This design was run with a modified .lib file in place of the original IHP SG13G2 PDK's. Gate delays, capacitances and power were changed (see the excerpt below), so these are not the results of the original IHP SG13G2. The PDK's .lef, .gds and wire RC files are unchanged.

<file path="src/rtl/lsu_pkg.sv">
// Shared load/store unit definitions: opcodes, access-size codes, FSM state
// encoding and the rv32i immediate decoders.
`ifndef RV_XLEN
`define RV_XLEN 32
`endif

package lsu_pkg;

  typedef logic [31:0] rv32i_inst_t;

  localparam logic [6:0] OPC_LOAD  = 7'b0000011;
  localparam logic [6:0] OPC_STORE = 7'b0100011;

  // funct3[1:0] access size; any 1x code is a word access
  localparam logic [1:0] SZ_BYTE = 2'b00;
  localparam logic [1:0] SZ_HALF = 2'b01;

  typedef enum logic [1:0] {
    LSU_IDLE = 2'd0,
    LSU_REQ  = 2'd1,
    LSU_RSP  = 2'd2,
    LSU_DONE = 2'd3
  } lsu_state_e;

  function automatic logic [`RV_XLEN-1:0] i_imm_decode(input logic [11:0] imm_i);
    return {{20{imm_i[11]}}, imm_i};
  endfunction

  function automatic logic [`RV_XLEN-1:0] s_imm_decode(input logic [6:0] imm_hi,
                                                       input logic [4:0] imm_lo);
    return {{20{imm_hi[6]}}, imm_hi, imm_lo};
  endfunction

endpackage

</file>
<file path="src/rtl/lsu_load_align.sv">
// Load lane extraction: selects the addressed byte/half of the read word and
// sign- or zero-extends it (funct3[2] = 1 selects zero-extension).
`ifndef RV_XLEN
`define RV_XLEN 32
`endif

module lsu_load_align
  import lsu_pkg::*;
(
  input  logic [`RV_XLEN-1:0] rdata,
  input  logic [1:0]          addr_lo,
  input  logic [2:0]          funct3,
  output logic [`RV_XLEN-1:0] result
);

  logic [7:0]  byte_s;
  logic [15:0] half_s;

  always_comb begin
    byte_s = rdata[{addr_lo, 3'b000} +: 8];
    half_s = addr_lo[1] ? rdata[31:16] : rdata[15:0];
    case (funct3[1:0])
      SZ_BYTE: result = {{24{~funct3[2] & byte_s[7]}}, byte_s};
      SZ_HALF: result = {{16{~funct3[2] & half_s[15]}}, half_s};
      default: result = rdata;
    endcase
  end

endmodule

</file>
<file path="src/rtl/exu_lsu.sv">
// rv32i load/store unit: one outstanding transaction on a valid/ready data bus.
// With RV_LSU_MISALIGN_EXC_EN defined, misaligned half/word accesses fault without a bus cycle.
`ifndef RV_XLEN
`define RV_XLEN 32
`endif

module exu_lsu
  import lsu_pkg::*;
(
  input  logic                clk,
  input  logic                rst,
  input  logic                req_vld,
  output logic                req_rdy,
  input  logic [31:0]         req_inst,
  input  logic [`RV_XLEN-1:0] req_rs1,
  input  logic [`RV_XLEN-1:0] req_rs2,
  output logic                mem_req_vld,
  input  logic                mem_req_rdy,
  output logic [`RV_XLEN-1:0] mem_req_addr,
  output logic                mem_req_we,
  output logic [3:0]          mem_req_be,
  output logic [`RV_XLEN-1:0] mem_req_wdata,
  input  logic                mem_rsp_vld,
  input  logic [`RV_XLEN-1:0] mem_rsp_rdata,
  output logic                done_vld,
  output logic                done_is_load,
  output logic [4:0]          done_rd,
  output logic [`RV_XLEN-1:0] done_data,
  output logic                done_misalign
);

  lsu_state_e          state_q, state_d;
  logic [`RV_XLEN-1:0] addr_q, addr_d, wdata_q, wdata_d, done_data_q, done_data_d;
  logic [2:0]          funct3_q, funct3_d;
  logic [4:0]          rd_q, rd_d, done_rd_q, done_rd_d;
  logic [3:0]          be_q, be_d;
  logic                is_load_q, is_load_d, we_q, we_d, done_is_load_q, done_is_load_d;

  rv32i_inst_t         inst_s;
  logic [`RV_XLEN-1:0] eff_addr_s, req_wdata_s, load_val_s;
  logic [3:0]          req_be_s;
  logic                req_is_load_s, req_is_store_s, req_fire_s;
  logic                unused_rs1_field_s;

  assign inst_s             = req_inst;
  assign req_is_load_s      = (inst_s[6:0] == OPC_LOAD);
  assign req_is_store_s     = (inst_s[6:0] == OPC_STORE);
  assign eff_addr_s         = req_rs1 + (req_is_store_s ? s_imm_decode(inst_s[31:25], inst_s[11:7])
                                                        : i_imm_decode(inst_s[31:20]));
  assign req_fire_s         = req_vld & req_rdy;
  assign unused_rs1_field_s = ^inst_s[19:15];

  // Store lane steering; half accesses only look at addr[1], words at no low bits
  always_comb begin
    req_be_s    = 4'b1111;
    req_wdata_s = req_rs2;
    case (inst_s[13:12])
      SZ_BYTE: begin
        req_be_s    = 4'b0001 << eff_addr_s[1:0];
        req_wdata_s = {4{req_rs2[7:0]}};
      end
      SZ_HALF: begin
        req_be_s    = 4'b0011 << {eff_addr_s[1], 1'b0};
        req_wdata_s = {2{req_rs2[15:0]}};
      end
      default: begin
        req_be_s    = 4'b1111;
        req_wdata_s = req_rs2;
      end
    endcase
  end

`ifdef RV_LSU_MISALIGN_EXC_EN
  logic done_misalign_q, done_misalign_d, req_misalign_s;

  always_comb begin
    case (inst_s[13:12])
      SZ_BYTE: req_misalign_s = 1'b0;
      SZ_HALF: req_misalign_s = eff_addr_s[0];
      default: req_misalign_s = |eff_addr_s[1:0];
    endcase
  end

  assign done_misalign = done_misalign_q;
`else
  assign done_misalign = 1'b0;
`endif

  lsu_load_align u_load_align (
    .rdata   (mem_rsp_rdata),
    .addr_lo (addr_q[1:0]),
    .funct3  (funct3_q),
    .result  (load_val_s)
  );

  always_comb begin
    state_d        = state_q;
    addr_d         = addr_q;
    funct3_d       = funct3_q;
    rd_d           = rd_q;
    is_load_d      = is_load_q;
    we_d           = we_q;
    be_d           = be_q;
    wdata_d        = wdata_q;
    done_data_d    = done_data_q;
    done_rd_d      = done_rd_q;
    done_is_load_d = done_is_load_q;
`ifdef RV_LSU_MISALIGN_EXC_EN
    done_misalign_d = done_misalign_q;
`endif
    case (state_q)
      LSU_IDLE: begin
        if (req_fire_s) begin
          addr_d    = eff_addr_s;
          funct3_d  = inst_s[14:12];
          rd_d      = inst_s[11:7];
          is_load_d = req_is_load_s;
          we_d      = req_is_store_s;
          be_d      = req_be_s;
          wdata_d   = req_wdata_s;
          state_d   = LSU_REQ;
`ifdef RV_LSU_MISALIGN_EXC_EN
          // Faulting access never reaches the bus; report the effective address
          if (req_misalign_s) begin
            done_data_d     = eff_addr_s;
            done_rd_d       = req_is_load_s ? inst_s[11:7] : 5'd0;
            done_is_load_d  = req_is_load_s;
            done_misalign_d = 1'b1;
            state_d         = LSU_DONE;
          end
`endif
        end
      end
      LSU_REQ: begin
        if (mem_req_rdy) state_d = LSU_RSP;
      end
      LSU_RSP: begin
        if (mem_rsp_vld) begin
          done_data_d    = is_load_q ? load_val_s : {`RV_XLEN{1'b0}};
          done_rd_d      = is_load_q ? rd_q : 5'd0;
          done_is_load_d = is_load_q;
`ifdef RV_LSU_MISALIGN_EXC_EN
          done_misalign_d = 1'b0;
`endif
          state_d        = LSU_DONE;
        end
      end
      LSU_DONE: state_d = LSU_IDLE;
      default:  state_d = LSU_IDLE;
    endcase
  end

  always_ff @(posedge clk) begin
    if (rst) begin
      state_q        <= LSU_IDLE;
      addr_q         <= {`RV_XLEN{1'b0}};
      funct3_q       <= 3'd0;
      rd_q           <= 5'd0;
      is_load_q      <= 1'b0;
      we_q           <= 1'b0;
      be_q           <= 4'd0;
      wdata_q        <= {`RV_XLEN{1'b0}};
      done_data_q    <= {`RV_XLEN{1'b0}};
      done_rd_q      <= 5'd0;
      done_is_load_q <= 1'b0;
`ifdef RV_LSU_MISALIGN_EXC_EN
      done_misalign_q <= 1'b0;
`endif
    end else begin
      state_q        <= state_d;
      addr_q         <= addr_d;
      funct3_q       <= funct3_d;
      rd_q           <= rd_d;
      is_load_q      <= is_load_d;
      we_q           <= we_d;
      be_q           <= be_d;
      wdata_q        <= wdata_d;
      done_data_q    <= done_data_d;
      done_rd_q      <= done_rd_d;
      done_is_load_q <= done_is_load_d;
`ifdef RV_LSU_MISALIGN_EXC_EN
      done_misalign_q <= done_misalign_d;
`endif
    end
  end

  assign req_rdy       = (state_q == LSU_IDLE) & ~rst;
  assign mem_req_vld   = (state_q == LSU_REQ);
  assign mem_req_addr  = {addr_q[`RV_XLEN-1:2], 2'b00};
  assign mem_req_we    = we_q;
  assign mem_req_be    = be_q;
  assign mem_req_wdata = wdata_q;
  assign done_vld      = (state_q == LSU_DONE);
  assign done_is_load  = done_is_load_q;
  assign done_rd       = done_rd_q;
  assign done_data     = done_data_q;

endmodule

</file>
<file path="config.mk">
export PLATFORM = ihp-sg13g2
export DESIGN_NAME = exu_lsu
export DESIGN_NICKNAME = d
export VERILOG_FILES = /design/src/rtl/lsu_pkg.sv /design/src/rtl/lsu_load_align.sv /design/src/rtl/exu_lsu.sv
export SDC_FILE = /design/constraint.sdc
export NUM_CORES = 1
export LEC_CHECK = 0
export ABC_AREA = 1
export ABC_CLOCK_PERIOD_IN_PS = 2150
export BUFFER_PORTS_ARGS = -buffer_cell sg13g2_buf_4
export CAP_MARGIN = 20
export CORE_UTILIZATION = 50
export DETAILED_ROUTE_END_ITERATION = 16
export GPL_ROUTABILITY_DRIVEN = 1
export LIB_FILES = /design/modified/sg13g2_stdcell_typ_1p20V_25C.lib
export MAX_ROUTING_LAYER = Metal4
export PLACE_DENSITY = 0.77
export REMOVE_ABC_BUFFERS = 1
export SYNTH_ARGS = -nofsm -noshare
export SYNTH_HDL_FRONTEND = slang
export SYNTH_SLANG_ARGS = --single-unit
</file>
<file path="constraint.sdc">
create_clock -name clk -period 2.15 [get_ports clk]
set_input_delay 0.1075 -clock clk [delete_from_list [all_inputs] [get_ports clk]]
set_output_delay 0.1075 -clock clk [all_outputs]
set_load 0.05 [all_outputs]
</file>
<file path="ihp-sg13g2_excerpts/config.mk">
# From ihp-sg13g2/config.mk (excerpt)
# The design's config.mk overrides what is set with ?=.
export DONT_USE_CELLS += \
sg13g2_lgcp_1 \
sg13g2_sighold \
sg13g2_slgcp_1 \
sg13g2_dfrbp_2
export CORE_MARGIN ?= 17.5
export PLACE_DENSITY ?= 0.65
export MIN_ROUTING_LAYER    ?= Metal2
export MAX_ROUTING_LAYER    ?= Metal5
</file>
<file path="ihp-sg13g2_excerpts/tech.lef">
# From ihp-sg13g2/lef/sg13g2_tech.lef (excerpt)
LAYER Metal2
  TYPE ROUTING ;
  DIRECTION VERTICAL ;
  PITCH 0.48 ;
  WIDTH 0.20 ;
END Metal2
LAYER Metal3
  TYPE ROUTING ;
  DIRECTION HORIZONTAL ;
  PITCH 0.42 ;
  WIDTH 0.20 ;
END Metal3
LAYER Metal4
  TYPE ROUTING ;
  DIRECTION VERTICAL ;
  PITCH 0.48 ;
  WIDTH 0.20 ;
END Metal4
LAYER Metal5
  TYPE ROUTING ;
  DIRECTION HORIZONTAL ;
  PITCH 0.42 ;
  WIDTH 0.20 ;
END Metal5
# From ihp-sg13g2/lef/sg13g2_stdcell.lef (excerpt)
SITE CoreSite
  CLASS CORE ;
  SIZE 0.48 BY 3.78 ;
END CoreSite
</file>
<file path="ihp-sg13g2_excerpts/setRC.tcl">
# From ihp-sg13g2/setRC.tcl (excerpt)
# kohm/um and pF/um, for estimates until the routed wires are extracted.
set_layer_rc -layer Metal2 -resistance 2.53519E-03 -capacitance 1.69121E-04
set_layer_rc -layer Metal3 -resistance 1.54329E-03 -capacitance 1.82832E-04
set_layer_rc -layer Metal4 -resistance 6.31424E-04 -capacitance 1.66454E-04
set_layer_rc -layer Metal5 -resistance 6.84051E-04 -capacitance 8.57431E-05
set_wire_rc -signal -resistance 2.07259E-03 -capacitance 1.73072E-04
set_wire_rc -clock -resistance 2.48603E-03 -capacitance 1.44812E-04
</file>
<file path="ihp-sg13g2_excerpts/modified/cells.lib">
/* modified .lib (not the original values) */
/* An excerpt, not the whole library; the values are the modified ones that the flow read. Cells:
   for some kinds of gate, the type with the most instances after synthesis of run 1. It also covers
   part of the worst setup path after synthesis of run 1. Delay tables are given for some arcs of
   that path, cut to the rows and columns near its slews and loads. Of an arc's conditions, only
   those that set its delay on the path are kept. Further tables are examples, with their first few
   index points only. Everything else is left out. */
/* /design/modified/sg13g2_stdcell_typ_1p20V_25C.lib (modified) */
library (sg13g2_stdcell_typ_1p20V_25C) {
  delay_model : table_lookup;
  capacitive_load_unit (1,pf);
  leakage_power_unit : "1pW";
  time_unit : "1ns";
  voltage_unit : "1V";
  input_threshold_pct_fall : 50;
  input_threshold_pct_rise : 50;
  nom_voltage : 1.2;
  output_threshold_pct_fall : 50;
  output_threshold_pct_rise : 50;
  slew_lower_threshold_pct_fall : 20;
  slew_lower_threshold_pct_rise : 20;
  slew_upper_threshold_pct_fall : 80;
  slew_upper_threshold_pct_rise : 80;
  power_lut_template (POWER_7x7ds1) {
    variable_1 : input_transition_time;
    variable_2 : total_output_net_capacitance;
  }
  lu_table_template (TIMING_DELAY_7x7ds1) {
    variable_1 : input_net_transition;
    variable_2 : total_output_net_capacitance;
  }
  power_lut_template (passive_POWER_7x1ds1) {
    variable_1 : input_transition_time;
  }
  cell (sg13g2_a21o_1) {
    area : 12.7008;
    cell_leakage_power : 220.031;
    pin (X) {
      direction : "output";
      function : "((A1*A2)+B1)";
      timing () {
        related_pin : "A1";
        timing_sense : positive_unate;
        timing_type : combinational;
        cell_rise (TIMING_DELAY_7x7ds1) {
          index_1 ("0.0186, 0.0966, 0.174");
          index_2 ("0.001, 0.0234");
          values ( \
            "0.125999, 0.236278", \
            "0.181963, 0.292436", \
            "0.221625, 0.333849" \
          );
        }
      }
    }
    pin (A1) {
      direction : "input";
      capacitance : 0.00220124;
      rise_capacitance : 0.00219508;
      fall_capacitance : 0.0022074;
    }
    pin (A2) {
      direction : "input";
      capacitance : 0.00227395;
      rise_capacitance : 0.00230963;
      fall_capacitance : 0.00223826;
    }
    pin (B1) {
      direction : "input";
      capacitance : 0.00213162;
      rise_capacitance : 0.00218373;
      fall_capacitance : 0.00207952;
    }
  }
  cell (sg13g2_and2_1) {
    area : 9.072;
    cell_leakage_power : 149.995;
    pin (X) {
      direction : "output";
      function : "(A*B)";
      timing () {
        related_pin : "A";
        timing_sense : positive_unate;
        timing_type : combinational;
        cell_rise (TIMING_DELAY_7x7ds1) {
          index_1 ("0.0186, 0.0966");
          index_2 ("0.001, 0.0234, 0.039");
          values ( \
            "0.0702754, 0.143187, 0.189512", \
            "0.104396, 0.17834, 0.224584" \
          );
        }
      }
    }
    pin (A) {
      direction : "input";
      capacitance : 0.0020849;
      rise_capacitance : 0.00208638;
      fall_capacitance : 0.00208341;
    }
    pin (B) {
      direction : "input";
      capacitance : 0.00207962;
      rise_capacitance : 0.00212339;
      fall_capacitance : 0.00203585;
    }
  }
  cell (sg13g2_buf_1) {
    area : 7.2576;
    cell_leakage_power : 121.349;
    pin (X) {
      direction : "output";
      function : "A";
    }
    pin (A) {
      direction : "input";
      capacitance : 0.00190125;
      rise_capacitance : 0.00192589;
      fall_capacitance : 0.0018766;
    }
  }
  cell (sg13g2_buf_8) {
    area : 23.5872;
    pin (X) {
      direction : "output";
      function : "A";
      timing () {
        related_pin : "A";
        timing_sense : positive_unate;
        timing_type : combinational;
        cell_fall (TIMING_DELAY_7x7ds1) {
          index_1 ("0.0186, 0.0966");
          index_2 ("0.001, 0.1872");
          values ( \
            "0.0800618, 0.163302", \
            "0.127251, 0.212028" \
          );
        }
      }
    }
    pin (A) {
      direction : "input";
      capacitance : 0.00719526;
      rise_capacitance : 0.00731543;
      fall_capacitance : 0.00707508;
    }
  }
  cell (sg13g2_dfrbpq_1) {
    area : 48.9888;
    cell_leakage_power : 750.459;
    pin (Q) {
      direction : "output";
      function : "IQ";
      timing () {
        related_pin : "CLK";
        timing_sense : non_unate;
        timing_type : rising_edge;
        cell_rise (TIMING_DELAY_7x7ds1) {
          index_1 ("0.0186, 0.0966");
          index_2 ("0.001, 0.0234");
          values ( \
            "0.236031, 0.33455", \
            "0.292763, 0.39215" \
          );
        }
      }
    }
    pin (CLK) {
      direction : "input";
      capacitance : 0.00265889;
      rise_capacitance : 0.00285058;
      fall_capacitance : 0.00243526;
      internal_power () {
        rise_power (passive_POWER_7x1ds1) {
          index_1 ("0.0186, 0.0966, 0.174");
          values ( \
            "0.0124829, 0.0120464, 0.0120762" \
          );
        }
      }
    }
    pin (D) {
      direction : "input";
      capacitance : 0.00136284;
      rise_capacitance : 0.00135315;
      fall_capacitance : 0.00137253;
    }
    pin (RESET_B) {
      direction : "input";
      capacitance : 0.00488319;
      rise_capacitance : 0.00489273;
      fall_capacitance : 0.00487524;
    }
    ff (IQ,IQN) {
      clear : "RESET_B'";
      clocked_on : "CLK";
      next_state : "D";
    }
  }
  cell (sg13g2_inv_1) {
    area : 5.4432;
    cell_leakage_power : 98.915;
    pin (Y) {
      direction : "output";
      function : "!(A)";
    }
    pin (A) {
      direction : "input";
      capacitance : 0.00255203;
      rise_capacitance : 0.00259809;
      fall_capacitance : 0.00250598;
    }
  }
  cell (sg13g2_inv_4) {
    area : 10.8864;
    pin (Y) {
      direction : "output";
      function : "!(A)";
      timing () {
        related_pin : "A";
        timing_sense : negative_unate;
        timing_type : combinational;
        cell_rise (TIMING_DELAY_7x7ds1) {
          index_1 ("0.0186, 0.0966");
          index_2 ("0.001, 0.0936");
          values ( \
            "0.0165429, 0.0835655", \
            "0.0307553, 0.125556" \
          );
        }
      }
    }
    pin (A) {
      direction : "input";
      capacitance : 0.00998678;
      rise_capacitance : 0.0101658;
      fall_capacitance : 0.00980762;
    }
  }
  cell (sg13g2_mux2_1) {
    area : 18.144;
    cell_leakage_power : 403.996;
    pin (X) {
      direction : "output";
      function : "(!S*A0)+(S*A1)";
      timing () {
        related_pin : "A0";
        timing_sense : positive_unate;
        timing_type : combinational;
        cell_rise (TIMING_DELAY_7x7ds1) {
          index_1 ("0.0186, 0.0966, 0.174");
          index_2 ("0.001, 0.0234, 0.039");
          values ( \
            "0.113533, 0.215019, 0.278809", \
            "0.164568, 0.266532, 0.330461", \
            "0.199297, 0.302544, 0.366679" \
          );
        }
      }
    }
    pin (A0) {
      direction : "input";
      capacitance : 0.00272494;
      rise_capacitance : 0.00276655;
      fall_capacitance : 0.00268332;
    }
    pin (A1) {
      direction : "input";
      capacitance : 0.00282692;
      rise_capacitance : 0.00286836;
      fall_capacitance : 0.00278547;
    }
    pin (S) {
      direction : "input";
      capacitance : 0.0049493;
      rise_capacitance : 0.00499466;
      fall_capacitance : 0.00490395;
    }
  }
  cell (sg13g2_nand2_1) {
    area : 7.2576;
    cell_leakage_power : 141.367;
    pin (Y) {
      direction : "output";
      function : "!(A*B)";
      internal_power () {
        related_pin : "B";
        rise_power (POWER_7x7ds1) {
          index_1 ("0.0186, 0.0966");
          index_2 ("0.001, 0.0234, 0.039");
          values ( \
            "0.00184142, 0.0019807, 0.0019574", \
            "0.00169741, 0.0018522, 0.0018571" \
          );
        }
      }
    }
    pin (A) {
      direction : "input";
      capacitance : 0.00230874;
      rise_capacitance : 0.00234211;
      fall_capacitance : 0.00227538;
    }
    pin (B) {
      direction : "input";
      capacitance : 0.0023825;
      rise_capacitance : 0.00247682;
      fall_capacitance : 0.00228816;
    }
  }
  cell (sg13g2_nand2_2) {
    area : 10.8864;
    pin (Y) {
      direction : "output";
      function : "!(A*B)";
      timing () {
        related_pin : "A";
        timing_sense : negative_unate;
        timing_type : combinational;
        cell_rise (TIMING_DELAY_7x7ds1) {
          index_1 ("0.0186, 0.0966");
          index_2 ("0.001, 0.0468");
          values ( \
            "0.0204448, 0.0866931", \
            "0.0389719, 0.129352" \
          );
        }
      }
    }
    pin (A) {
      direction : "input";
      capacitance : 0.0044733;
      rise_capacitance : 0.00454738;
      fall_capacitance : 0.00439922;
    }
    pin (B) {
      direction : "input";
      capacitance : 0.0045705;
      rise_capacitance : 0.00476185;
      fall_capacitance : 0.00437916;
    }
  }
  cell (sg13g2_nor2_1) {
    area : 7.2576;
    cell_leakage_power : 134.336;
    pin (Y) {
      direction : "output";
      function : "!(A+B)";
    }
    pin (A) {
      direction : "input";
      capacitance : 0.00203726;
      rise_capacitance : 0.00201816;
      fall_capacitance : 0.00205635;
    }
    pin (B) {
      direction : "input";
      capacitance : 0.00195577;
      rise_capacitance : 0.00200516;
      fall_capacitance : 0.00190638;
    }
  }
  cell (sg13g2_nor2_2) {
    area : 10.8864;
    pin (Y) {
      direction : "output";
      function : "!(A+B)";
      timing () {
        related_pin : "B";
        timing_sense : negative_unate;
        timing_type : combinational;
        cell_rise (TIMING_DELAY_7x7ds1) {
          index_1 ("0.0186, 0.0966");
          index_2 ("0.001, 0.0234");
          values ( \
            "0.0456595, 0.145996", \
            "0.0758298, 0.195866" \
          );
        }
      }
    }
    pin (A) {
      direction : "input";
      capacitance : 0.00388822;
      rise_capacitance : 0.00385759;
      fall_capacitance : 0.00391886;
    }
    pin (B) {
      direction : "input";
      capacitance : 0.00375489;
      rise_capacitance : 0.00385325;
      fall_capacitance : 0.00365653;
    }
  }
  cell (sg13g2_o21ai_1) {
    area : 9.072;
    cell_leakage_power : 117.775;
    pin (Y) {
      direction : "output";
      function : "!((A1+A2)*B1)";
      timing () {
        related_pin : "A2";
        timing_sense : negative_unate;
        timing_type : combinational;
        cell_rise (TIMING_DELAY_7x7ds1) {
          index_1 ("0.0186, 0.0966");
          index_2 ("0.001, 0.0234");
          values ( \
            "0.0918196, 0.339691", \
            "0.137999, 0.395627" \
          );
        }
      }
      internal_power () {
        related_pin : "B1";
        rise_power (POWER_7x7ds1) {
          index_1 ("0.0186, 0.0966, 0.174");
          index_2 ("0.001, 0.0234");
          values ( \
            "0.00222672, 0.00290197", \
            "0.00202507, 0.00259164", \
            "0.00222003, 0.00240144" \
          );
        }
      }
    }
    pin (A1) {
      direction : "input";
      capacitance : 0.00340527;
      rise_capacitance : 0.00349882;
      fall_capacitance : 0.00331171;
    }
    pin (A2) {
      direction : "input";
      capacitance : 0.00337401;
      rise_capacitance : 0.00356282;
      fall_capacitance : 0.0031852;
    }
    pin (B1) {
      direction : "input";
      capacitance : 0.00324173;
      rise_capacitance : 0.00333262;
      fall_capacitance : 0.00315084;
    }
  }
  cell (sg13g2_or2_1) {
    area : 9.072;
    cell_leakage_power : 175.789;
    pin (X) {
      direction : "output";
      function : "(A+B)";
      timing () {
        related_pin : "A";
        timing_sense : positive_unate;
        timing_type : combinational;
        cell_rise (TIMING_DELAY_7x7ds1) {
          index_1 ("0.0186, 0.0966");
          index_2 ("0.001, 0.0234");
          values ( \
            "0.0980781, 0.212873", \
            "0.162743, 0.278449" \
          );
        }
      }
    }
    pin (A) {
      direction : "input";
      capacitance : 0.00229594;
      rise_capacitance : 0.00228715;
      fall_capacitance : 0.00230472;
    }
    pin (B) {
      direction : "input";
      capacitance : 0.00213632;
      rise_capacitance : 0.00218453;
      fall_capacitance : 0.0020881;
    }
  }
  cell (sg13g2_tiehi) {
    area : 7.2576;
    cell_leakage_power : 63.292;
    pin (L_HI) {
      direction : "output";
      function : "1";
    }
  }
  cell (sg13g2_xnor2_1) {
    area : 14.5152;
    pin (Y) {
      direction : "output";
      function : "!(A^B)";
      timing () {
        related_pin : "B";
        timing_sense : positive_unate;
        timing_type : combinational;
        when : "A";
        cell_fall (TIMING_DELAY_7x7ds1) {
          index_1 ("0.0186, 0.0966, 0.174");
          index_2 ("0.001, 0.0234");
          values ( \
            "0.0992771, 0.225202", \
            "0.143462, 0.272717", \
            "0.172152, 0.303004" \
          );
        }
      }
    }
    pin (A) {
      direction : "input";
      capacitance : 0.00421634;
      rise_capacitance : 0.00424124;
      fall_capacitance : 0.00419145;
    }
    pin (B) {
      direction : "input";
      capacitance : 0.00381623;
      rise_capacitance : 0.00383221;
      fall_capacitance : 0.00380026;
    }
  }
  cell (sg13g2_xor2_1) {
    area : 14.5152;
    cell_leakage_power : 367.786;
    pin (X) {
      direction : "output";
      function : "(A^B)";
    }
    pin (A) {
      direction : "input";
      capacitance : 0.00430895;
      rise_capacitance : 0.00436024;
      fall_capacitance : 0.00425766;
    }
    pin (B) {
      direction : "input";
      capacitance : 0.00385171;
      rise_capacitance : 0.00391258;
      fall_capacitance : 0.00379084;
    }
  }
}
</file>
Results with the modified .lib:
; ---- Word-level counts from Yosys, hierarchy flattened
; Index checks and enable logic that the tools add are counted.
[classes]
n_addsub = 1
n_mul = 0
div_mod_pow = 0
order_cmp = 0
eq_ne = 10
shift = 3
muxes = 11
n_bitwise = 6
n_reduce_logical = 6
[ops]
columns = cell, n
row1 = $pmux 32 s2, 2
row2 = $add 32x32->32, 1
row3 = $mux 32, 1
row4 = $shiftx 32x6->8, 1
row5 = $mux 16, 1
row6 = $mux 5, 2
row7 = $pmux 2 s4, 1
row8 = $pmux 4 s2, 1
row9 = $eq 7x2->1 const B, 1
row10 = $eq 7x6->1 const B, 1
row11 = $eq 2x1->1 const B, 3
row12 = $logic_not 2->1, 3
row13 = $mux 2, 3
row14 = $and 1x1->1, 4
row15 = $eq 2x2->1 const B, 2
row16 = $ne 2x2->1 const B, 2
row17 = $reduce_and 2->1, 2
row18 = $shl 1x2->4 const A, 1
row19 = $shl 2x2->4 const A, 1
row20 = $reduce_and 3->1, 1
row21 = $ne 2x1->1 const B, 1
row22 = $not 1->1, 2
[word_totals]
register_bits = 118
latch_bits = 0
ramBits = 0
romBits = 0
in_bits = 133
elab_cells = 48
memories = 0

; ---- Logic depth before layout (Yosys ltp)
; Gate-level depths: netlist of run 1.
[logic_depth]
word_depth = 5
ltp_mapped = 31
mapped_depth_nobuf = 30

; ---- Cells and area by module
; From an unflattened synthesis of run 1, not the netlist that was laid out.
[unflattened]
hier_cells = 1216
hier_area_um2 = 14778.3
[modules_own_cells]
columns = mod, n_inst, cells_per_inst, area_each_um2
row1 = exu_lsu, 1, 1068, 13531.8
row2 = lsu_load_align, 1, 148, 1246.5

; ---- Worst setup path after synthesis of run 1
; Ideal clock, no wire load.
[synth_path]
path_kind = input port to flip-flop
startpoint = input port req_inst[3]
endpoint = register addr_q[21]
setup_time_ns = 0.175
arrival_ns = 1.670
required_ns = 1.975
setup_slack_ns = 0.305
stages = 25
path_cell_list = inv_4 -> nand2_2 -> nor2_2 -> nand2_2 -> buf_8 -> o21ai_1 -> nand2b_2 -> nand2_2 -> inv_2 -> nand2_2 -> nand3_1 -> nand2_2 -> nand2_2 -> nand3_1 -> nand3_1 -> nand2b_1 -> nand3_1 -> nand2_2 -> nand2b_2 -> nand2_2 -> nand2b_2 -> xnor2_1 -> nand2_1 -> nand3_1 -> inv_1
[synth_via]
elab_chain_cells = 3
[synth_rtl]
columns = element, line
row1 = start: declaration, exu_lsu.sv:14  ; input logic [31:0] req_inst,
row2 = $eq 7x6->1, exu_lsu.sv:47  ; assign req_is_store_s = (inst_s[6:0] == OPC_STORE);
row3 = $mux 5, exu_lsu.sv:48  ; assign eff_addr_s = req_rs1 + (req_is_store_s ? s_imm_decode(inst_s[31:25], inst_s[11:7])
row4 = $add 32x32->32, exu_lsu.sv:48
row5 = end signal: assignment, exu_lsu.sv:156  ; addr_q <= {`RV_XLEN{1'b0}};
row6 = end signal: assignment, exu_lsu.sv:171  ; addr_q <= addr_d;
row7 = end: declaration, exu_lsu.sv:33  ; logic [`RV_XLEN-1:0] addr_q, addr_d, wdata_q, wdata_d, done_data_q, done_data_d;
; No other way between the ends.
; A chain may end at the register's enable or synchronous reset.

; ---- Worst setup path after layout of run 1
[layout_path]
startpoint = register funct3_q[1]
endpoint = register done_data_q[22] (netlist: done_data[22])
[layout_via]
elab_chain_cells = 3
elab_cells_between_ends = 4
cone_classes = 1 x eq/ne / 2 x mux / 1 x reduce/logical
[layout_rtl]
columns = element, line
row1 = start: declaration, exu_lsu.sv:34  ; logic [2:0] funct3_q, funct3_d;
row2 = start signal: assignment, exu_lsu.sv:172  ; funct3_q <= funct3_d;
row3 = $eq 2x1->1 or $logic_not 2->1 (tied branches), lsu_load_align.sv:22  ; case (funct3[1:0])
row4 = $pmux 32 s2 (*), lsu_load_align.sv:22
row5 = $mux 32 (*), exu_lsu.sv:139  ; done_data_d = is_load_q ? load_val_s : {`RV_XLEN{1'b0}};
row6 = end signal: assignment, exu_lsu.sv:163  ; done_data_q <= {`RV_XLEN{1'b0}};
row7 = end signal: assignment, exu_lsu.sv:178  ; done_data_q <= done_data_d;
row8 = end: declaration, exu_lsu.sv:33
; Every way passes the cells marked *; elsewhere a longest branch is shown, timed or not.

; ---- Use of the excerpt's cells after synthesis of run 1
[synth_cells_by_type]
columns = cell_type, n, area_um2
row1 = nand2_1, 221, 1603.9
row2 = inv_1, 220, 1197.5
row3 = o21ai_1, 134, 1215.6
row4 = dfrbpq_1, 118, 5780.7
row5 = buf_1, 76, 551.6
row6 = a21o_1, 74, 939.9
row7 = nand2_2, 45, 489.9
row8 = xor2_1, 31, 450.0
row9 = nor2_1, 31, 225.0
row10 = xnor2_1, 12, 174.2
row11 = and2_1, 7, 63.5
row12 = buf_8, 3, 70.8
row13 = mux2_1, 3, 54.4
row14 = or2_1, 3, 27.2
row15 = inv_4, 2, 21.8
row16 = nor2_2, 1, 10.9
row17 = tiehi, 1, 7.3
row18 = types not in the excerpt (14), 178, 1723.7
row19 = total, 1160, 14607.7

; ---- Slew, load and delay along the worst setup path after synthesis of run 1
; Ideal clock, no wire load.
[synth_launch]
path_kind = input port to flip-flop
input_arrival_ns = 0.1075
[synth_arcs]
columns = cell_type, pins, edge_in_out, input_transition_ns, fanout, load_pF, arc_delay_ns, out_arrival_ns
row1 = inv_4, A to Y, fall to rise, 0.0000, 1, 0.0048, 0.0156, 0.1231
row2 = nand2_2, B to Y, rise to fall, 0.0093, 1, 0.0037, 0.0364, 0.1595
row3 = nor2_2, B to Y, fall to rise, 0.0230, 5, 0.0140, 0.1062, 0.2657
row4 = nand2_2, A to Y, rise to fall, 0.1110, 1, 0.0071, 0.0675, 0.3332
row5 = buf_8, A to X, fall to fall, 0.0495, 9, 0.0269, 0.1104, 0.4437
row6 = o21ai_1, A2 to Y, fall to rise, 0.0338, 2, 0.0043, 0.1376, 0.5813
row7 = nand2b_2, A_N to Y, rise to rise, 0.1271, 3, 0.0094, 0.1305, 0.7118
row8 = nand2_2, A to Y, rise to fall, 0.0406, 1, 0.0050, 0.0429, 0.7547
row9 = inv_2, A to Y, fall to rise, 0.0316, 1, 0.0048, 0.0261, 0.7807
row10 = nand2_2, B to Y, rise to fall, 0.0196, 2, 0.0046, 0.0416, 0.8223
row11 = nand3_1, A to Y, fall to rise, 0.0310, 2, 0.0069, 0.0469, 0.8692
row12 = nand2_2, A to Y, rise to fall, 0.0529, 2, 0.0082, 0.0542, 0.9235
row13 = nand2_2, A to Y, fall to rise, 0.0427, 1, 0.0023, 0.0283, 0.9518
row14 = nand3_1, A to Y, rise to fall, 0.0199, 2, 0.0046, 0.0660, 1.0178
row15 = nand3_1, A to Y, fall to rise, 0.0632, 2, 0.0064, 0.0571, 1.0748
row16 = nand2b_1, A_N to Y, rise to rise, 0.0516, 1, 0.0023, 0.0701, 1.1449
row17 = nand3_1, A to Y, rise to fall, 0.0315, 2, 0.0082, 0.0925, 1.2374
row18 = nand2_2, A to Y, fall to rise, 0.0925, 1, 0.0046, 0.0449, 1.2824
row19 = nand2b_2, B to Y, rise to fall, 0.0344, 2, 0.0082, 0.0484, 1.3308
row20 = nand2_2, A to Y, fall to rise, 0.0408, 1, 0.0046, 0.0314, 1.3622
row21 = nand2b_2, B to Y, rise to fall, 0.0284, 3, 0.0126, 0.0565, 1.4187
row22 = xnor2_1, B to Y, fall to fall, 0.0530, 1, 0.0023, 0.1260, 1.5447
row23 = nand2_1, A to Y, fall to rise, 0.0644, 1, 0.0023, 0.0396, 1.5843
row24 = nand3_1, A to Y, rise to fall, 0.0296, 1, 0.0025, 0.0568, 1.6411
row25 = inv_1, A to Y, fall to rise, 0.0499, 1, 0.0014, 0.0292, 1.6703
[synth_capture]
arrival_ns = 1.6703
required_ns = 1.9751
setup_slack_ns = 0.3049

Results with the modified .lib:
==> impl_metrics.toml, run 1 <==
[setup_path]
critPathTopFamily = "compound AO/OA/AOI/OAI gates"
path_max_fanout = 8
r2r_slack_ns = 0.20
arrival_ns = 2.23
end_kind = "register"
crit_slowest_cell = "dfrbpq_1"
startpoint_type = "register"
cpPeakStageDelay_ns = 0.31
cp_cell_sequence = "nor2_1 -> nand2_1 -> inv_1 -> nand2_1 -> nand2_1 -> inv_1 -> a21o_1 -> buf_1 -> a21o_1 -> a21o_1 -> inv_1"
worstPathRequired_ns = 2.43
cp_num_buf_inv = 4
crit_type = "reg -> reg"

[drt]
drtIter0Drc = 407
route.detailed.drc = 0
vias = 8171
viasPerCell = 5.11
metal2Wirelength_mm = 18.7
route.metal3.wl_mm = 14.7
wl_mm = 34.7
post_drt_wl_per_cell_um = 21.7
dr.pass1.iters = 5
ant_nets = 0
routed-wl-metal4_mm = 1.33

[cts]
cts_sinks = 118
post-cts-setup-buffers = 0
root_buffer = "buf_8"
clkLatencyLatePin_ns = 0.46
hold_buffers = 21
tritoncts = "done"
cts_made_buffers = 49
clk_path_buf_depth = 3
cts.repair.resized = 0
htree_levels = 5
clkSlewWorstSetupHoldPaths_ns = 0.03

[sta]
drv_fanout = 1
hold_slack_ns = 0.0300
clock_skew_ns = 0.00453
worst_pin_slew_ns = 0.332
fin_ws_ns = 0.203
min_period_ns = 1.95
hold_viol_final = 0
rsz0062_at_grt = "false"
fin_crit_sh_pct = 90.6
finalMaxSlewViolations = 0
setup_tns_ns = 0
timing.fmax_mhz = 514
relSlewSlack_pct = 86.8
setup_violations = 0

[run_status]
status = "finished with violations"
violations = "max-fanout violations"

[synth]
ys.warnings.count = 1
synth_top_area_share_pct = 39.6
synthTopCellsByCount = "nand2_1 (221), inv_1 (220), o21ai_1 (134), dfrbpq_1 (118), nand3_1 (82)"
synth_area_leader_cell = "dfrbpq_1"
synthesis.area_um2 = 14600
synth_cell_types = 31
synthTopCellsByArea = "dfrbpq_1 (40%), nand2_1 (11%), o21ai_1 (8.3%), inv_1 (8.2%), a21o_1 (6.4%)"
synth_seq_cells = 118
syn_avg_cell_area_um2 = 12.6
seq_area_frac_synth_pct = 39.6
ys.flop_type = "dfrbpq_1"
synthCells = 1160
synth_most_common_cell = "nand2_1"

[place]
dp_hpwl_mm = 28.7
routabilityCongestion = 0.690
dp.cells = 1518
pre_cts_ws_ns = -0.0660
portBuffers = 235

[global_route]
grt_max_degree = 17
grt_overflow = 0
grt_usage_pct = 15.2
grt_pass1_vias = 8468
antenna_found_initial = 0
grt_pass1_wl_mm = 54.4

[flow_run]
maxCapViolCount = 0

[layout]
insertedDiodeCount = 0
layout-drive-gt1-share_pct = 21.8
area_growth_pct = 41.9
fin_cells = 1598
nNetsFinal = 1723

[hold_path]
hp-class = "in -> reg"

[die]
tap_cells = 0
io_pins = 244
fp.dieArea_um2 = 42400
die_w_um = 206
core.rowCount = 44
die-height_um = 206
core-area_um2 = 28300
start_util_pct = 51.5

[pwr]
powerDensity_nw_per_um2 = 469
ir_drop_mv = 7.36
total_leakage_power_nw = 745
==> final timing paths <==
path | endpoint | start | depth (start not counted)
worst max-delay path | done_data[22]$_SDFFE_PP0P_ | funct3_q[1]$_SDFFE_PP0P_ | 11
worst min-delay path | mem_req_wdata[27]$_SDFFE_PP0P_ | req_rs2[27] | 5
worst max register to register | done_data[22]$_SDFFE_PP0P_ | funct3_q[1]$_SDFFE_PP0P_ | 11
worst min register to register | is_load_q$_SDFFE_PP0P_ | is_load_q$_SDFFE_PP0P_ | 2
==> cells by family (layout without fill, tap and decap cells) <==
group	count (synthesis)	after routing	synth area share (%)
other cells	2	121	0.0994
buf+inv	317	636	13.7
mux	3	3	0.373
xor+xnor	43	43	4.27
compound gates	250	250	17.6
flops	118	118	39.6
simple gates	427	427	24.5
==> state kept, by name, summed over array words and instances (netlist names) <==
name,cells
mem_req_wdata,32
state_q,2
is_load_q,1
done_data,32
addr_q,32
done_rd,5
done_is_load,1
rd_q,5
funct3_q,3
mem_req_be,4
mem_req_we,1
==> cells in the final DEF (no fill, tap or decap), types with 12 or more instances in the layout <==
master	instances
buf_16	16
inv_1	230
buf_4	235
dfrbpq_1	118
nand2b_1	15
a21oi_1	37
buf_1	92
dlygate4sd3_1	21
nand2_2	45
nand2_1	221
xor2_1	31
nor2_1	31
a21o_1	74
xnor2_1	12
buf_8	33
nand3_1	82
o21ai_1	134
tiehi	118
==> worst min-delay path: stages <==
cell     delay (ns)
buf_4          0.08
nand2_1        0.05
nand3_1        0.04
o21ai_1        0.08
inv_1          0.03
==> where the power goes <==
group	internal, mW	switching (mW)
Combinational	0.929	1.31
Sequential	3.90	0.128
Clock	2.63	0.821
Total	7.46	2.26
==> stage by stage <==
stage | util, % | instance area (um^2) | power, mW
6_report | 73.1 | 20700 | 9.72
5_1_grt | 73.1 | 20700 | 10.1
4_1_cts | 73.1 | 20700 | 9.76
3_5_place_dp | 66.4 | 18800 | 6.27
3_3_place_gp | 66.4 | 18800 | 6.23
2_1_floorplan | - | 14700 | 5.30
==> layer usage <==
layer	vias up	global-route usage (%)	share of wire [%]
Metal1	4419	-	-
Metal2	3563	28.1	54
Metal3	189	16.5	42
Metal4	0	0.650	3.8
Metal5	-	-	0
==> final cells by class <==
type	instances	area (um^2)
fill	1411	7620
timing repair buffer	349	4430
inverter	228	1260
tie	121	878
multi-input combinational	723	6810
clock buffer	49	1500
clock inverter	10	54.4
sequential	118	5780
No activity file was read; power rests on OpenSTA's default activity.
==> run 2: changes to the inputs <==
--- a/config.mk
+++ b/config.mk
@@ -9,6 +9,7 @@
 export ABC_CLOCK_PERIOD_IN_PS = 2150
 export BUFFER_PORTS_ARGS = -buffer_cell sg13g2_buf_4
 export CAP_MARGIN = 20
+export CORE_ASPECT_RATIO = 1.25
 export CORE_UTILIZATION = 50
 export DETAILED_ROUTE_END_ITERATION = 16
 export GPL_ROUTABILITY_DRIVEN = 1
Results with the modified .lib:
==> run 2 against run 1 <==
  * The run still ends with max-fanout violations unresolved
  * Sequential power about the same
  * Clock skew rose by 0.0030 ns
  * Worst setup slack got worse by 0.027 ns
  * Via count increased by 1.5%
  * Utilization fell by 0.97 points
  * Combinational power is essentially flat
  * Total power grew 0.18%
  * Sequential cell count did not move
==> impl_metrics.toml, run 2 (synthesized netlist as in run 1, its figures left out) <==
[drt]
route.detailed.drc = 0
post_drt_wl_per_cell_um = 22.0
ant_nets = 0
dr.pass1.iters = 5
drtIter0Drc = 475
viasPerCell = 5.18
wl_mm = 35.3
vias = 8296

[layout]
multi_input_area_um2 = 6820
mostFrequentLayoutCell = "buf_4"
final_cell_mix = "buf_4 (235), inv_1 (230), nand2_1 (221)"
fin_cells = 1603
insertedDiodeCount = 0
layout-drive-gt1-share_pct = 22.0
nNetsFinal = 1728
fillers = 1452
register_area_um2 = 5780
postLayoutCoreUtil_pct = 72.2
area_growth_pct = 42.1

[pwr]
ir_drop_mv = 12.1
power.switching_mw = 2.28
total_leakage_power_nw = 768
clkPwrFrac_pct = 35.4
p_int_mw = 7.46
seqPwrFrac_pct = 41.4
powerDensity_nw_per_um2 = 469
combPwrFrac_pct = 23.2
swShare_pct = 23.4

[setup_path]
arrival_ns = 2.26
critPathTopFamily = "compound AO/OA/AOI/OAI gates"
cpPeakStageDelay_ns = 0.40
worstPathRequired_ns = 2.43
end_kind = "register"
crit_type = "reg -> reg"
crit_top_cell = "a21o_1"
startpoint_type = "register"
cp_cell_sequence = "mux2_1 -> nand2_1 -> nand2_1 -> inv_1 -> a21o_1 -> buf_1 -> a21o_1 -> a21o_1 -> inv_1"
cp_num_buf_inv = 3
crit_slowest_cell = "dfrbpq_1"
path_max_fanout = 8

[die]
core-area_um2 = 28800
tap_cells = 0
die-height_um = 226
fp.dieArea_um2 = 42500
io_pins = 244
die_w_um = 188
core.rowCount = 50
start_util_pct = 50.8

[global_route]
grt_pass1_vias = 8290
grt_usage_pct = 15.6
antenna_found_initial = 0
grt_max_degree = 17
grt_overflow = 0
grt_pass1_wl_mm = 55.2

[sta]
clock_skew_ns = 0.00748
relSlewSlack_pct = 88.0
rsz0062_at_grt = "false"
min_period_ns = 1.97
timing.fmax_mhz = 507
fin_crit_sh_pct = 91.8
worst_pin_slew_ns = 0.301
setup_violations = 0
finalMaxSlewViolations = 0
drv_fanout = 1
hold_viol_final = 0

[cts]
clkSlewWorstSetupHoldPaths_ns = 0.03
root_buffer = "buf_8"
tritoncts = "done"
clk_path_buf_depth = 3
htree_levels = 5
cts_sinks = 118
cts_made_buffers = 49
clkLatencyLatePin_ns = 0.45

[place]
portBuffers = 235
dp_hpwl_mm = 28.9
dp.cells = 1525
routabilityCongestion = 0.702

[run_status]
status = "finished with violations"
violations = "max-fanout violations"

[hold_path]
hp-class = "in -> reg"

[flow_run]
maxCapViolCount = 0
[run 2: layout make-up]
type,instances,area share (%)
multi-input cells,723,32.9
flip-flops and latches,118,27.9
repair buffers,354,21.5
clock buffers,49,7.25
inverters,228,6.08
tie cells,121,4.23
clock inverters,10,0.262
[run 2: repair_timing]
action | 4_1_cts | 5_1_grt
resized for setup | 0 | 1
setup buffers | 0 | 0
hold buffers | 19 | 0
hold endpoints to repair | 23 | 0
endpoints found under the setup margin | 0 | 7
[run 2: worst reg2reg max path: stages (launching register included)]
cell	delay [ns]
dfrbpq_1	0.40
mux2_1	0.33
nand2_1	0.05
nand2_1	0.06
inv_1	0.05
a21o_1	0.20
buf_1	0.22
a21o_1	0.27
a21o_1	0.19
inv_1	0.03
[run 2: final timing paths]
kind / from / endpoint / slack (ns) / depth (start not counted)
worst max-delay path: addr_q[1]$_SDFFE_PP0P_ / done_data[17]$_SDFFE_PP0P_ / 0.18 / 9
worst min-delay path: req_rs2[14] / mem_req_wdata[14]$_SDFFE_PP0P_ / 0.02 / 5
worst max register to register: addr_q[1]$_SDFFE_PP0P_ / done_data[17]$_SDFFE_PP0P_ / 0.18 / 9
worst min register to register: mem_req_wdata[0]$_SDFFE_PP0P_ / mem_req_wdata[0]$_SDFFE_PP0P_ / 0.44 / 2
[run 2: stage by stage]
step	setup TNS (ns)	setup WS, ns	hold WS (ns)	power [mW]	area (um^2)
after CTS	0	0.177	0.00249	9.77	20700
after floorplan	-93.63	-1.27	0.202	5.30	14700
after detailed placement	-0.854	-0.0971	0.352	6.28	18900
after global routing	0	0.0224	0.0151	10.1	20800
after global placement	-0.122	-0.0233	0.342	6.24	18900
final	0	0.176	0.0233	9.74	20800
[run 2: metal layers]
layer	wire length (um)	vias to the layer above	GRT usage, %
Metal1	-	4434	-
Metal2	19500	3631	30.2
Metal4	1600	0	0.453
Metal3	14200	231	16.0
Metal5	0	-	-
[run 2: power by group through the flow]
stage          combinational (mW)  sequential, mW  clock, mW
3_3_place_gp                 2.20            4.05          0
3_5_place_dp                 2.22            4.06          0
2_1_floorplan               0.780            4.52          0
5_1_grt                      2.45            4.05       3.61
4_1_cts                      2.26            4.03       3.48
6_report                     2.26            4.03       3.45
